### src/rtl/muldiv_unit.sv
// Multi-cycle multiply/divide unit owning the HI/LO registers.
// One radix-2 shift-add or restoring-division step per cycle, then a sign-fix cycle.
module muldiv_unit #(
    parameter int XLEN  = 32,
    parameter int CNT_W = 6
) (
    input  logic            clock,
    input  logic            reset_n,
    input  logic            req_valid,
    output logic            req_ready,
    input  logic [2:0]      req_op,
    input  logic            req_unsigned,
    input  logic [XLEN-1:0] req_a,
    input  logic [XLEN-1:0] req_b,
    input  logic            flush,
    output logic            busy,
    output logic            done,
    output logic [XLEN-1:0] hi,
    output logic [XLEN-1:0] lo
);

    localparam logic [2:0] OP_MUL  = 3'd1;
    localparam logic [2:0] OP_DIV  = 3'd2;
    localparam logic [2:0] OP_MTHI = 3'd3;
    localparam logic [2:0] OP_MTLO = 3'd4;
    localparam logic [CNT_W-1:0] CNT_LAST = CNT_W'(XLEN - 1);

    typedef enum logic [1:0] {
        S_IDLE = 2'd0,
        S_CALC = 2'd1,
        S_FIX  = 2'd2
    } state_t;

    state_t              r_state;
    state_t              w_next_state;
    logic [CNT_W-1:0]    r_cnt;
    logic [2*XLEN-1:0]   r_acc;
    logic [XLEN-1:0]     r_b_mag;
    logic [XLEN-1:0]     r_a_raw;
    logic                r_is_div;
    logic                r_neg_q;
    logic                r_neg_r;
    logic                r_dz;
    logic [XLEN-1:0]     r_hi;
    logic [XLEN-1:0]     r_lo;
    logic                r_done;
    logic                r_busy;
    logic                r_ready;

    logic                w_accept;
    logic                w_start;
    logic                w_a_neg;
    logic                w_b_neg;
    logic [XLEN-1:0]     w_a_mag;
    logic [XLEN-1:0]     w_b_mag;
    logic [XLEN:0]       w_sum;
    logic [XLEN:0]       w_shift;
    logic [XLEN:0]       w_diff;
    logic [2*XLEN-1:0]   w_step;
    logic [2*XLEN-1:0]   w_prod_fix;
    logic [XLEN-1:0]     w_fix_hi;
    logic [XLEN-1:0]     w_fix_lo;
    logic [XLEN-1:0]     w_hi_next;
    logic [XLEN-1:0]     w_lo_next;

    assign w_accept = req_valid & r_ready & ~flush;
    assign w_start  = w_accept & ((req_op == OP_MUL) | (req_op == OP_DIV));
    assign w_a_neg  = ~req_unsigned & req_a[XLEN-1];
    assign w_b_neg  = ~req_unsigned & req_b[XLEN-1];
    assign w_a_mag  = w_a_neg ? (-req_a) : req_a;
    assign w_b_mag  = w_b_neg ? (-req_b) : req_b;

    // Next-state logic of the IDLE -> CALC -> FIX sequence
    always_comb begin
        w_next_state = r_state;
        case (r_state)
            S_IDLE: begin
                if (w_start) w_next_state = S_CALC;
                else         w_next_state = S_IDLE;
            end
            S_CALC: begin
                if (flush)                  w_next_state = S_IDLE;
                else if (r_cnt == CNT_LAST) w_next_state = S_FIX;
                else                        w_next_state = S_CALC;
            end
            S_FIX:   w_next_state = S_IDLE;
            default: w_next_state = S_IDLE;
        endcase
    end

    // One iteration step; r_acc holds {partial product, multiplier} or {remainder, quotient}
    always_comb begin
        w_sum   = {1'b0, r_acc[2*XLEN-1:XLEN]} + (r_acc[0] ? {1'b0, r_b_mag} : {(XLEN+1){1'b0}});
        w_shift = {r_acc[2*XLEN-1:XLEN], r_acc[XLEN-1]};
        w_diff  = w_shift - {1'b0, r_b_mag};
        w_step  = r_acc;
        if (r_is_div) begin
            // w_diff[XLEN] is the borrow: restore when the trial subtraction underflows
            if (w_diff[XLEN]) w_step = {w_shift[XLEN-1:0], r_acc[XLEN-2:0], 1'b0};
            else              w_step = {w_diff[XLEN-1:0],  r_acc[XLEN-2:0], 1'b1};
        end else begin
            w_step = {w_sum, r_acc[XLEN-1:1]};
        end
    end

    // Sign correction and divide-by-zero override applied in FIX
    always_comb begin
        w_prod_fix = r_neg_q ? (-r_acc) : r_acc;
        w_fix_hi   = w_prod_fix[2*XLEN-1:XLEN];
        w_fix_lo   = w_prod_fix[XLEN-1:0];
        if (r_is_div) begin
            if (r_dz) begin
                w_fix_hi = r_a_raw;
                w_fix_lo = {XLEN{1'b1}};
            end else begin
                w_fix_hi = r_neg_r ? (-r_acc[2*XLEN-1:XLEN]) : r_acc[2*XLEN-1:XLEN];
                w_fix_lo = r_neg_q ? (-r_acc[XLEN-1:0]) : r_acc[XLEN-1:0];
            end
        end else begin
            w_fix_hi = w_prod_fix[2*XLEN-1:XLEN];
            w_fix_lo = w_prod_fix[XLEN-1:0];
        end
    end

    // HI/LO next value: MTHI/MTLO in IDLE, result in FIX unless flushed
    always_comb begin
        w_hi_next = r_hi;
        w_lo_next = r_lo;
        case (r_state)
            S_IDLE: begin
                if (w_accept && (req_op == OP_MTHI))      w_hi_next = req_a;
                else if (w_accept && (req_op == OP_MTLO)) w_lo_next = req_a;
                else                                      w_hi_next = r_hi;
            end
            S_FIX: begin
                if (!flush) begin
                    w_hi_next = w_fix_hi;
                    w_lo_next = w_fix_lo;
                end else begin
                    w_hi_next = r_hi;
                end
            end
            default: w_hi_next = r_hi;
        endcase
    end

    // State, status flags and architectural HI/LO
    always_ff @(posedge clock or negedge reset_n) begin
        if (!reset_n) begin
            r_state <= S_IDLE;
            r_hi    <= {XLEN{1'b0}};
            r_lo    <= {XLEN{1'b0}};
            r_done  <= 1'b0;
            r_busy  <= 1'b0;
            r_ready <= 1'b1;
        end else begin
            r_state <= w_next_state;
            r_hi    <= w_hi_next;
            r_lo    <= w_lo_next;
            r_done  <= (r_state == S_FIX) & ~flush;
            r_busy  <= (w_next_state != S_IDLE);
            r_ready <= (w_next_state == S_IDLE);
        end
    end

    // Operand latch at accept and iteration datapath
    always_ff @(posedge clock or negedge reset_n) begin
        if (!reset_n) begin
            r_cnt    <= {CNT_W{1'b0}};
            r_acc    <= {(2*XLEN){1'b0}};
            r_b_mag  <= {XLEN{1'b0}};
            r_a_raw  <= {XLEN{1'b0}};
            r_is_div <= 1'b0;
            r_neg_q  <= 1'b0;
            r_neg_r  <= 1'b0;
            r_dz     <= 1'b0;
        end else if ((r_state == S_IDLE) && w_start) begin
            r_cnt    <= {CNT_W{1'b0}};
            r_acc    <= {{XLEN{1'b0}}, w_a_mag};
            r_b_mag  <= w_b_mag;
            r_a_raw  <= req_a;
            r_is_div <= (req_op == OP_DIV);
            r_neg_q  <= w_a_neg ^ w_b_neg;
            r_neg_r  <= w_a_neg;
            r_dz     <= (req_b == {XLEN{1'b0}});
        end else if (r_state == S_CALC) begin
            r_cnt <= r_cnt + {{(CNT_W-1){1'b0}}, 1'b1};
            r_acc <= w_step;
        end else begin
            r_cnt <= r_cnt;
        end
    end

    assign req_ready = r_ready;
    assign busy      = r_busy;
    assign done      = r_done;
    assign hi        = r_hi;
    assign lo        = r_lo;

endmodule

### config.mk
export PLATFORM = asap7
export DESIGN_NAME = muldiv_unit
export DESIGN_NICKNAME = d
export VERILOG_FILES = /design/src/rtl/muldiv_unit.sv
export SDC_FILE = /design/constraint.sdc
export NUM_CORES = 1
export LEC_CHECK = 0
export ABC_AREA = 1
export BUFFER_PORTS_ARGS = -buffer_cell BUFx2_ASAP7_75t_R
export CAP_MARGIN = 0
export CORE_MARGIN = 1
export CORE_UTILIZATION = 60
export CORNER = WC
export CTS_CLUSTER_DIAMETER = 20
export DETAILED_ROUTE_END_ITERATION = 8
export PLACE_DENSITY_LB_ADDON = 0.12
export SKIP_LAST_GASP = 1
export SLEW_MARGIN = 10
export SYNTH_ARGS = -nofsm -noshare
export SYNTH_HDL_FRONTEND = slang
export SYNTH_SLANG_ARGS = --single-unit
### constraint.sdc
# times in ps, capacitances in fF
create_clock -name clock -period 1460 [get_ports clock]
set_input_delay 146 -clock clock [delete_from_list [all_inputs] [get_ports clock]]
set_output_delay 146 -clock clock [all_outputs]
set_load 5 [all_outputs]
# After elaboration in Yosys (flattened, before gate mapping)
# Index checks and enable logic that the tools add are counted.
[op_classes]
n_addsub = 8
reduce_logical = 11
bitwise_logic = 10
mux = 27
eq_ne = 11
[ops]
columns = ["op", "count"]
rows = [
  ["$mux 32", 14],
  ["$mux 64", 5],
  ["$neg 32->32", 4],
  ["$pmux 32 s2", 2],
  ["$neg 64->64", 1],
  ["$add 32x32->33", 1],
  ["$sub 33x32->33", 1],
  ["$logic_not 32->1", 1],
  ["$mux 6", 2],
  ["$ne 2x2->1 const B", 4],
  ["$add 6x1->6 const B", 1],
  ["$and 1x1->1", 6],
  ["$eq 3x2->1 const B", 2],
  ["$eq 6x5->1 const B", 1],
  ["$reduce_bool 2->1", 3],
  ["$logic_not 2->1", 2],
  ["$mux 2", 2],
  ["$pmux 2 s2", 1],
  ["$reduce_and 4->1", 1],
  ["$eq 3x1->1 const B", 1],
  ["$eq 3x3->1 const B", 1],
  ["$logic_and 1x1->1", 3],
  ["$reduce_and 3->1", 1],
  ["$eq 2x1->1 const B", 1],
  ["other kinds (5)", 6],
]
[word_totals]
out_inout_bits = 67
regBits = 207
wordCells = 81

# Longest topological paths before layout
# Gate-level depths: netlist of the first run.
[depth]
ltp_word = 6
ltp_mapped = 17
mapped_depth_nobuf = 16

# Worst setup path before layout of the first run
# No wires, ideal clock.
[synth_path]
path_type = "reg2reg"
startpoint = "reg r_acc[31]"
endpoint = "reg r_acc[52]"
period_less_slack_ps = 617.8
arrival_time_ps = 578.6
stages_incl_launch_ff = 17
path_slack_ps = 842.2
setup_ps = 39.2
cell_sequence = "DFFASRHQNx1 BUFx2 NAND2x1 INVx1 FAx1 INVx1 NOR2x1 OAI21x1 OAI21x1 NAND2x1 AOI21x1 OAI21x1 AND2x4 BUFx3 NAND2x1 AOI21x1 OAI21x1"
[synth_between]
elab_chain_cells = 5
[synth_lines]
columns = ["element", "line", "rtl"]
rows = [
  ["start: declaration", "37", "logic [2*XLEN-1:0] r_acc;"],
  ["start signal: assignment", "170", "r_acc <= {(2*XLEN){1'b0}};"],
  ["start signal: assignment", "179", "r_acc <= {{XLEN{1'b0}}, w_a_mag};"],
  ["start signal: assignment", "188", "r_acc <= w_step;"],
  ["$sub 33x32->33", "95", "w_diff = w_shift - {1'b0, r_b_mag};"],
  ["$mux 64", "99", "if (w_diff[XLEN]) w_step = {w_shift[XLEN-1:0], r_acc[XLEN-2:0], 1'b0};"],
  ["$mux 64", "97", "if (r_is_div) begin"],
  ["$mux 64", "186", "end else if (r_state == S_CALC) begin"],
  ["$mux 64", "177", "end else if ((r_state == S_IDLE) && w_start) begin"],
]
# Every way passes these cells. The select of a mux whose other input is x is not followed.
# A chain may end at the register's enable or synchronous reset.

# Worst setup path in the final report of the first run
[layout_path]
startpoint = "reg r_acc[31]"
endpoint = "reg r_acc[39]"
# Same word-level chain as after synthesis.

==> out/metrics.cfg, run 1 <==
[yosys]
synth_top_cells_by_area=DFFASRHQNx1 23%, NAND2x1 8.9%, OAI21x1 7.8%, NOR2x1 7.7%, AOI21x1 7.5%
synthesis.area_um2=346
postSynthCellCount=3023
yosysTopAreaCell=DFFASRHQNx1
async_reset_ff_share_pct=100
ys_ff_latch=207
yosysSeqAreaShare_pct=22.7
ys.flop_type=DFFASRHQNx1
synth_top_cell_area_share_pct=22.7
post_synth_num_cell_types=44
synth_area_per_cell_um2=0.114
ys_warn_count=1

[final_layout]
drive_gt1_share_pct=22.3
antennaDiodeCount=0
postLayoutCoreUtil_pct=63.8
syn2layout_area_growth_pct=5.03
final_cell_mix=386 x INVx1, 352 x NAND2x1, 304 x NOR2x1
design_area_um2=364
register_area_um2=78.5
multiInputGateArea_um2=234
layout_commonest_cell=INVx1
finalNetCount=3309
final.fill_count=3324

[placed_design]
io_buffers=138
hpwl_mm=7.74
dpl_cell_area_um2=358
gp_congestion=0.631

[setup_path]
critPathCaptureType=flip-flop
crit_path_frequent_cell=OAI21x1
critPathArrivalTime_ps=978
path_class=flip-flop to flip-flop
start_kind=flip-flop
required_ps=1544
cp_slowest_stage_delay_ps=153
cp.buffers_inverters=3
slowest_stage=BUFx2
crit_chain=NAND2x1 -> INVx1 -> FAx1 -> INVx1 -> NOR2x1 -> OAI21x1 -> OAI21x1 -> NAND2x1 -> AOI21x1 -> OAI21x1 -> NAND2x2 -> BUFx2 -> AOI211x1 -> OAI21x1
cp_max_fo=25
crit_family=compound AO/OA/AOI/OAI gates

[global_routing]
grt_max_degree=76
first_global_vias=24517
grtUsagem2_pct=38.4
use_m3_pct=36.7
grt_use_total_pct=17.0
grt_first_pass_wirelength_mm=14.3
gr-total-overflow=0
grt_busiest_layer=M2
grt_use_m4_pct=3.67

[clock_network]
path_clk_slew_ps=23
clockBufferDepth=3
post-cts-setup-buffer-count=0
cts_hold_buf=0
clock-sinks=207
cts_tree=built
cts_root_buf=BUFx8
htreeDepth=1
cts_made_buffers=15
worstSkewPairLatency_ps=127
cts-resized-gates=0

[route]
wl_per_cell_um=2.85
drt-m2-wl_mm=3.21
wl_m3_mm=5.00
drtIter0Drc=520
ant_nets=0
drcViolationCount=0
vias_per_cell=8.23
wl_m4_mm=1.21
dr.pass1.iters=4
dr_total_vias=28147
drt_wl_total_mm=9.75

[floorplan]
initial_core_util_pct=60.8
die_w_um=26.0
core-area_um2=570
ios=139
die_h_um=26.0
dieArea_um2=677
fp-row-count=88

[pwr]
p_leak_nw=3700
p_seq_share_pct=22.4
combPwrFrac_pct=68.3
p_sw_share_pct=50.8
p_total_w=0.00120
ir_drop_mv=1.59
power.internal_w=0.000586
clockPowerShare_pct=9.3
p_per_area_mw_per_mm2=3300
switchingPower_w=0.000609

[timing]
fin_worst_skew_ps=16.1
slew_violations=0
slew_headroom_pct=15.9
setup_violations=0
fin_crit_ps=893
post-route-period-util_pct=61.2
rsz0062_at_grt=no
finalHoldViolations=0
fin_tns_setup_ps=0
max_freq_mhz=1120
worstMarginPinSlew_ps=269

[run]
maxCapViolCount=0

[outcome]
outcome=finished, final reports clean

[hold_path]
hp-class=primary input to async pin

==> final cells by class <==
| type | count | share of cell area, % |
|---|---|---|
| well taps | 176 | 1.41 |
| flip-flops and latches | 207 | 21.6 |
| multi-input cells | 2227 | 64.4 |
| clock inverters | 9 | 0.277 |
| inverters | 413 | 5.10 |
| repair buffers | 164 | 3.45 |
| tie cells | 207 | 2.49 |
| clock buffers | 17 | 1.30 |
==> worst register-to-register path: stages (launching register included) <==
cell and delay, ps:
DFFASRHQNx1 139, NAND2x1 54, INVx1 32, FAx1 64, INVx1 34, NOR2x1 28, OAI21x1 25, OAI21x1 41
NAND2x1 31, AOI21x1 24, OAI21x1 35, NAND2x2 90, BUFx2 153, AOI211x1 78, OAI21x1 29
==> metrics by stage <==
| step | hold slack [ps] | instances | setup WS (ps) |
|---|---|---|---|
| global route | 31.0 | 3420 | 541 |
| detailed placement | 82.7 | 3394 | 580 |
| floorplan | 77.8 | 3229 | 842 |
| global placement | 82.2 | 3394 | 584 |
| finish | 35.2 | 3420 | 567 |
| CTS | 36.3 | 3420 | 582 |
==> layer usage <==
| layer | share of wire, % | vias to the layer above |
|---|---|---|
| M3 | 51 | 2306 |
| M7 | 0 | - |
| M6 | 0.11 | 0 |
| M2 | 33 | 15578 |
| M4 | 12 | 217 |
| M5 | 3.2 | 12 |
| M1 | - | 10034 |
==> flip-flops by register name, indices dropped and copies added, names as in the netlist <==
name,count
r_neg_q,1
busy,1
req_ready,1
r_is_div,1
r_cnt,6
lo,32
r_acc,64
done,1
r_neg_r,1
hi,32
r_state,2
r_a_raw,32
r_b_mag,32
r_dz,1
==> power by group through the flow <==
stage / registers, W / logic (W) / clock network [W]
floorplan: 0.000218 / 0.000768 / 0
global placement: 0.000267 / 0.000799 / 0
detailed placement: 0.000268 / 0.000806 / 0
CTS: 0.000266 / 0.000808 / 0.000112
global route: 0.000271 / 0.000847 / 0.000116
finish: 0.000268 / 0.000818 / 0.000112
==> synth_stat cells (2+ instances only) <==
master,count
OAI21x1,232
OR3x1,33
AOI211x1,9
AOI21x1,223
NAND2x1,352
BUFx2,130
OA21x2,156
BUFx6f,14
XNOR2x2,24
AO21x1,275
BUFx4,2
NAND3x1,31
AND3x1,150
NOR2x2,13
AOI22x1,50
NOR3x1,15
OR4x1,9
NAND2x2,14
BUFx3,20
NOR2x1,304
INVx1,392
FAx1,2
XOR2x2,152
DFFASRHQNx1,207
XNOR2x1,4
BUFx12f,4
INVx2,20
OA211x2,7
BUFx4f,4
OA22x2,2
AND2x2,134
AND4x1,21
AO32x1,6
OAI22x1,2
==> path summary, 6_finish.rpt <==
| path | slack [ps] | cells past startpoint | endpoint | from |
|---|---|---|---|---|
| max in group asynchronous | 1174 | 2 | r_acc[40] | reset_n |
| min | 35 | 1 | lo[5] | reset_n |
| max reg2reg | 567 | 14 | r_acc[39] | r_acc[31] |
| max | 567 | 14 | r_acc[39] | r_acc[31] |
| min reg2reg | 82 | 1 | lo[2] | lo[2] |
| min in group clock | 57 | 2 | r_a_raw[5] | req_a[5] |
==> logic make-up after synthesis <==
| group | synth area share [%] |
|---|---|
| adders and majority gates | 0.156 |
| DFF | 22.7 |
| and+or+nand+nor | 28.9 |
| other | 0.0126 |
| buffers and inverters | 9.68 |
| AOI/OAI and AO/OA | 30.2 |
| xor gates and xnor gates | 8.36 |
Power figures use the tool's default switching activity.
==> run 2: changes to the inputs <==
==> constraint.sdc (replaced) <==
# times in ps, capacitances in fF
create_clock -name clock -period 855 [get_ports clock]
set_input_delay 85.5 -clock clock [delete_from_list [all_inputs] [get_ports clock]]
set_output_delay 85.5 -clock clock [all_outputs]
set_load 5 [all_outputs]
==> out/metrics.cfg, run 2 (synthesized netlist as in run 1, its figures left out) <==
[floorplan]
dieArea_um2=677  ; unchanged
die_w_um=26.0  ; unchanged
ios=139  ; unchanged
fp-row-count=88  ; unchanged
die_h_um=26.0  ; unchanged
core-area_um2=570  ; unchanged
initial_core_util_pct=60.8  ; unchanged

[run]
maxCapViolCount=0  ; unchanged

[timing]
holdWs_ps=6.51  ; -28.7 ps
worstMarginPinSlew_ps=285  ; +16.2 ps
finalHoldViolations=0  ; unchanged
setup_ws_ps=113  ; -453 ps
setup_violations=0  ; unchanged
fin_tns_setup_ps=0  ; unchanged
slew_headroom_pct=10.9  ; -5.1 points
max_freq_mhz=1350  ; +20%
fin_worst_skew_ps=12.6  ; -3.55 ps
post-route-period-util_pct=86.7  ; +26 points
rsz0062_at_grt=no
slew_violations=0  ; unchanged
fin_crit_ps=742  ; -152 ps

[final_layout]
finalNetCount=3342  ; +1.0%
layout_commonest_cell=INVx1
final.fill_count=3325  ; +0.030%
antennaDiodeCount=0  ; unchanged
drive_gt1_share_pct=23.1  ; +0.76 points
syn2layout_area_growth_pct=5.91
largest_reg_flops=64  ; unchanged
final_cell_mix=386 x INVx1, 352 x NAND2x1, 304 x NOR2x1
regMostFlops=r_acc
design_area_um2=367  ; +0.83%

[setup_path]
crit_path_frequent_cell=OAI21x1
required_ps=939  ; -605 ps
path_class=flip-flop to flip-flop
cp.buffers_inverters=4  ; +1
crit_start=r_acc[50]
crit_family=compound AO/OA/AOI/OAI gates
critPathArrivalTime_ps=826  ; -152 ps
start_kind=flip-flop
cp_max_fo=12  ; -52%
cp_slowest_stage_delay_ps=140  ; -13 ps
rr_worst_depth=14  ; unchanged
r2r-start=r_acc[50]
r2r_setup_slack_ps=113  ; -453 ps
critPathCaptureType=flip-flop
crit_chain=INVx2 -> NAND2x1 -> OAI21x1 -> AOI21x1 -> OAI21x1 -> AOI21x1 -> INVx2 -> OAI21x1 -> NAND2x2 -> BUFx6f -> BUFx2 -> NAND2x2 -> AOI21x1 -> OAI21x1
path_depth=14  ; unchanged
r2r_end=r_acc[49]
critPathCapture=r_acc[49]
slowest_stage=DFFASRHQNx1

[clock_network]
cts_root_buf=BUFx8
cts_made_buffers=15  ; unchanged
cts-resized-gates=0  ; unchanged
clockBufferDepth=3  ; unchanged
clock-sinks=207  ; unchanged
cts_hold_buf=3  ; +3
path_clk_slew_ps=26  ; +3 ps
post-cts-setup-buffer-count=0  ; unchanged
cts_tree=built
htreeDepth=1  ; unchanged
worstSkewPairLatency_ps=122  ; -5 ps

[pwr]
p_seq_share_pct=21.1  ; -1.3 points
p_sw_share_pct=50.7  ; -0.085 points
combPwrFrac_pct=69.5  ; +1.2 points
clockPowerShare_pct=9.4  ; about the same
switchingPower_w=0.00105  ; +73%
p_per_area_mw_per_mm2=5660  ; +72%
ir_drop_mv=1.95  ; +22%
power.internal_w=0.00102  ; +74%
p_total_w=0.00208  ; +73%
p_leak_nw=3750  ; +1.4%

[placed_design]
io_buffers=138  ; unchanged
pre_cts_slack_ps=132  ; -448 ps
gp_congestion=0.659  ; +4.4%
hpwl_mm=8.03  ; +3.7%
dpl_cell_area_um2=360  ; +0.69%

[route]
ant_nets=0  ; unchanged
drtIter0Drc=496  ; -4.6%
drcViolationCount=0  ; unchanged
drt-m2-wl_mm=3.21  ; about the same
dr.pass1.iters=6  ; +2
drt_wl_total_mm=9.98  ; +2.3%
vias_per_cell=8.18  ; -0.56%
wl_m4_mm=1.30  ; +7.5%
dr_total_vias=28252  ; +0.37%
wl_per_cell_um=2.89  ; +1.4%
wl_m3_mm=5.06  ; +1.3%

[global_routing]
grt_first_pass_wirelength_mm=14.6  ; +2.1%
gr-total-overflow=0  ; unchanged
first_global_vias=24645  ; +0.52%
grt_use_total_pct=17.4  ; +0.45 points
grt_max_degree=83  ; +9.2%

[hold_path]
hp-class=primary input to flip-flop

[outcome]
outcome=finished, final reports clean

[run 2: cell count changes in the layout (fill, tap and decap cells not counted), sizes merged]
cell | before | now
BUF | 181 | 216
CKINVDC | 0 | 1
INV | 422 | 418
[run 2: how the worst min path moves through the flow]
stage / start / end / slack (ps) / cells past startpoint
CTS: req_a[12] / r_acc[12] / 1 / 3
global placement: r_a_raw[17] / r_a_raw[17] / 83 / 1
floorplan: reset_n / req_ready / 43 / 0
detailed placement: r_a_raw[29] / r_a_raw[29] / 84 / 1
global route: req_a[12] / r_acc[12] / 0.8 / 3
finish: req_a[12] / r_acc[12] / 7 / 3
[run 2: power by group through the flow]
stage	sequential, W	combinational [W]	clock [W]
global route	0.000443	0.00149	0.000203
global placement	0.000437	0.00141	0
finish	0.000437	0.00144	0.000196
floorplan	0.000372	0.00131	0
CTS	0.000435	0.00142	0.000195
detailed placement	0.000439	0.00142	0
[run 2: stage by stage]
stage / cells / utilization, %
2_1_floorplan: 3229 / -
3_3_place_gp: 3424 / 63.2
3_5_place_dp: 3424 / 63.2
4_1_cts: 3452 / 64.3
5_1_grt: 3452 / 64.3
6_report: 3452 / 64.3
[run 2: final cells by class]
type	count	area (µm²)	area share (%)
flip-flops and latches	207	78.5	21.4
tie cells	207	9.05	2.47
inverters	413	18.5	5.06
multi-input cells	2227	234	63.9
clock buffers	19	5.16	1.41
repair buffers	197	15.2	4.15
clock inverters	6	0.904	0.247
well taps	176	5.13	1.40
[run 2: metal layers]
layer	global-route usage [%]	vias up	share of wire (%)
M7	0	-	0
M6	0	0	0.25
M5	4.29	10	3.8
M4	3.15	211	13
M3	37.3	2362	51
M2	39.9	15568	32
M1	-	10101	-
[run 2: tightest hold or removal path, cell delays in order]
cell,delay (ps)
BUFx2,23
NAND3x1,15
AND3x1,26
==> run 3: changes to the inputs <==
--- a/config.mk
+++ b/config.mk
@@ -13,7 +13,7 @@
 export CORNER = WC
 export CTS_CLUSTER_DIAMETER = 20
 export DETAILED_ROUTE_END_ITERATION = 8
-export PLACE_DENSITY_LB_ADDON = 0.12
+export PLACE_DENSITY = 0.88
 export SKIP_LAST_GASP = 1
 export SLEW_MARGIN = 10
 export SYNTH_ARGS = -nofsm -noshare
==> out/metrics.cfg, run 3 (synthesized netlist as in run 1, its figures left out) <==
[outcome]
outcome=finished, final reports clean

[run]
maxCapViolCount=0  ; unchanged

[final_layout]
drive_gt1_share_pct=22.8  ; -0.31 points
antennaDiodeCount=0  ; unchanged
regMostFlops=r_acc
layout_commonest_cell=INVx1
design_area_um2=365  ; -0.32%
stdcell_count=3439  ; -0.38%
syn2layout_area_growth_pct=5.57
final_cell_mix=386 x INVx1, 352 x NAND2x1, 304 x NOR2x1
largest_reg_flops=64  ; unchanged
finalNetCount=3331  ; -0.33%

[clock_network]
cts_tree=built
post-cts-setup-buffer-count=0  ; unchanged
worstSkewPairLatency_ps=126  ; +3 ps
cts_made_buffers=14  ; -1
htreeDepth=1  ; unchanged
clockBufferDepth=3  ; unchanged
path_clk_slew_ps=26  ; about the same
cts_root_buf=BUFx8
clock-sinks=207  ; unchanged

[timing]
fin_crit_ps=745  ; +3.88 ps
slew_headroom_pct=13.3  ; +2.4 points
max_freq_mhz=1340  ; -0.52%
fin_worst_skew_ps=14.6  ; +2.00 ps
rsz0062_at_grt=no
finalHoldViolations=0  ; unchanged
setup_violations=0  ; unchanged
slew_violations=0  ; unchanged
post-route-period-util_pct=87.2  ; +0.45 points
setup_ws_ps=110  ; -3.88 ps
fin_tns_setup_ps=0  ; unchanged
worstMarginPinSlew_ps=277  ; -7.65 ps

[setup_path]
start_kind=flip-flop
cp_max_fo=19  ; +7
cp_slowest_stage_delay_ps=155  ; +15 ps
crit_path_frequent_cell=NAND2x2
path_class=flip-flop to flip-flop
crit_family=simple AND/OR/NAND/NOR gates
critPathCaptureType=flip-flop
cp.buffers_inverters=3  ; -1
required_ps=942  ; +3 ps
critPathArrivalTime_ps=832  ; +7 ps
crit_chain=INVx5 -> NAND2x2 -> NAND2x2 -> NOR2x2 -> NAND2x2 -> NOR2x2 -> NAND2x1 -> INVx1 -> OAI21x1 -> NAND3x2 -> NAND2x2 -> BUFx5 -> AO21x1 -> NOR2x1 -> OAI21x1
slowest_stage=DFFASRHQNx1

[placed_design]
dpl_cell_area_um2=359  ; -0.24%
gp_congestion=0.697  ; +5.7%
io_buffers=138  ; unchanged
place_inst=3415  ; -0.26%
pre_cts_slack_ps=129  ; -2.59 ps
hpwl_mm=7.74  ; -3.6%

[floorplan]
ios=139  ; unchanged
fp-row-count=88  ; unchanged
initial_core_util_pct=60.8  ; unchanged
dieArea_um2=677  ; unchanged
die_w_um=26.0  ; unchanged
die_h_um=26.0  ; unchanged
core-area_um2=570  ; unchanged

[pwr]
p_total_w=0.00207  ; -0.50%
power.internal_w=0.00101  ; -1.0%
p_leak_nw=3730  ; -0.70%
switchingPower_w=0.00105  ; about the same
p_sw_share_pct=51.0  ; +0.25 points
clockPowerShare_pct=9.1  ; -0.3 points
ir_drop_mv=2.82  ; +45%
combPwrFrac_pct=69.3  ; -0.2 points
p_per_area_mw_per_mm2=5650  ; -0.18%
p_seq_share_pct=21.6  ; +0.5 points

[route]
drcViolationCount=0  ; unchanged
dr.pass1.iters=4  ; -2
dr_total_vias=28174  ; -0.28%
drt_wl_total_mm=9.56  ; -4.2%
drtIter0Drc=715  ; +44%
wl_per_cell_um=2.78  ; -3.8%
ant_nets=0  ; unchanged
vias_per_cell=8.19  ; +0.10%

[global_routing]
gr-total-overflow=0  ; unchanged
grt_first_pass_wirelength_mm=14.1  ; -3.5%
grt_use_total_pct=16.7  ; -0.72 points
first_global_vias=24573  ; -0.29%
grt_max_degree=78  ; -6.0%

[hold_path]
hp-class=primary input to flip-flop

run 3: path summary, 6_finish.rpt:
path,from,end,slack (ps),cells after the start
setup / recovery,r_acc[55],r_acc[32],110,15
hold / removal,req_a[12],r_acc[12],1,3
setup reg to reg,r_acc[55],r_acc[32],110,15
hold reg to reg,r_a_raw[26],r_a_raw[26],80,1
max in group asynchronous,reset_n,hi[21],627,3
min in group asynchronous,reset_n,r_b_mag[11],11,2
run 3: layout make-up:
type                            instances  area, µm²
Multi-Input combinational cell       2227        234
Fill cell                            3024        204
Tie cell                              207       9.05
Clock inverter                          3      0.714
Clock buffer                           19       5.13
Inverter                              413       18.5
Tap cell                              176       5.13
Sequential cell                       207       78.5
Timing Repair Buffer                  187       14.3
run 3: per-stage QoR:
stage / util [%] / hold slack (ps)
2_1_floorplan: - / 42.7
5_1_grt: 64.1 / 1.07
6_report: 64.1 / 1.03
4_1_cts: 64.1 / 0.577
3_3_place_gp: 63.1 / 80.3
3_5_place_dp: 63.1 / 81.4
run 3: what timing repair did:
item                      CTS  global route
hold endpoints to repair   55             0
resized for setup           0             0
hold buffers                2             0
run 3: layer usage:
layer  up-vias  global-route usage, %  routed length [µm]
M2       14879                   39.2                2880
M1       10078                      -                   -
M4         269                   8.88                2110
M3        2928                   31.6                4320
M5          16                   2.46                 223
M7           -                      0                   3
M6           4                  0.203                  19
run 3: worst min-delay path: cells and delay by family:
family                 cells  cell delay (ps)
buffers and inverters      1               23
AND/OR/NAND/NOR            2               39
run 3: power by group through the flow:
stage / sequential, W / clock (W) / combinational (W)
final: 0.000447 / 0.000188 / 0.00143
after global routing: 0.000450 / 0.000192 / 0.00147
after CTS: 0.000441 / 0.000184 / 0.00140
after detailed placement: 0.000446 / 0 / 0.00140
after global placement: 0.000444 / 0 / 0.00139
after floorplan: 0.000372 / 0 / 0.00131
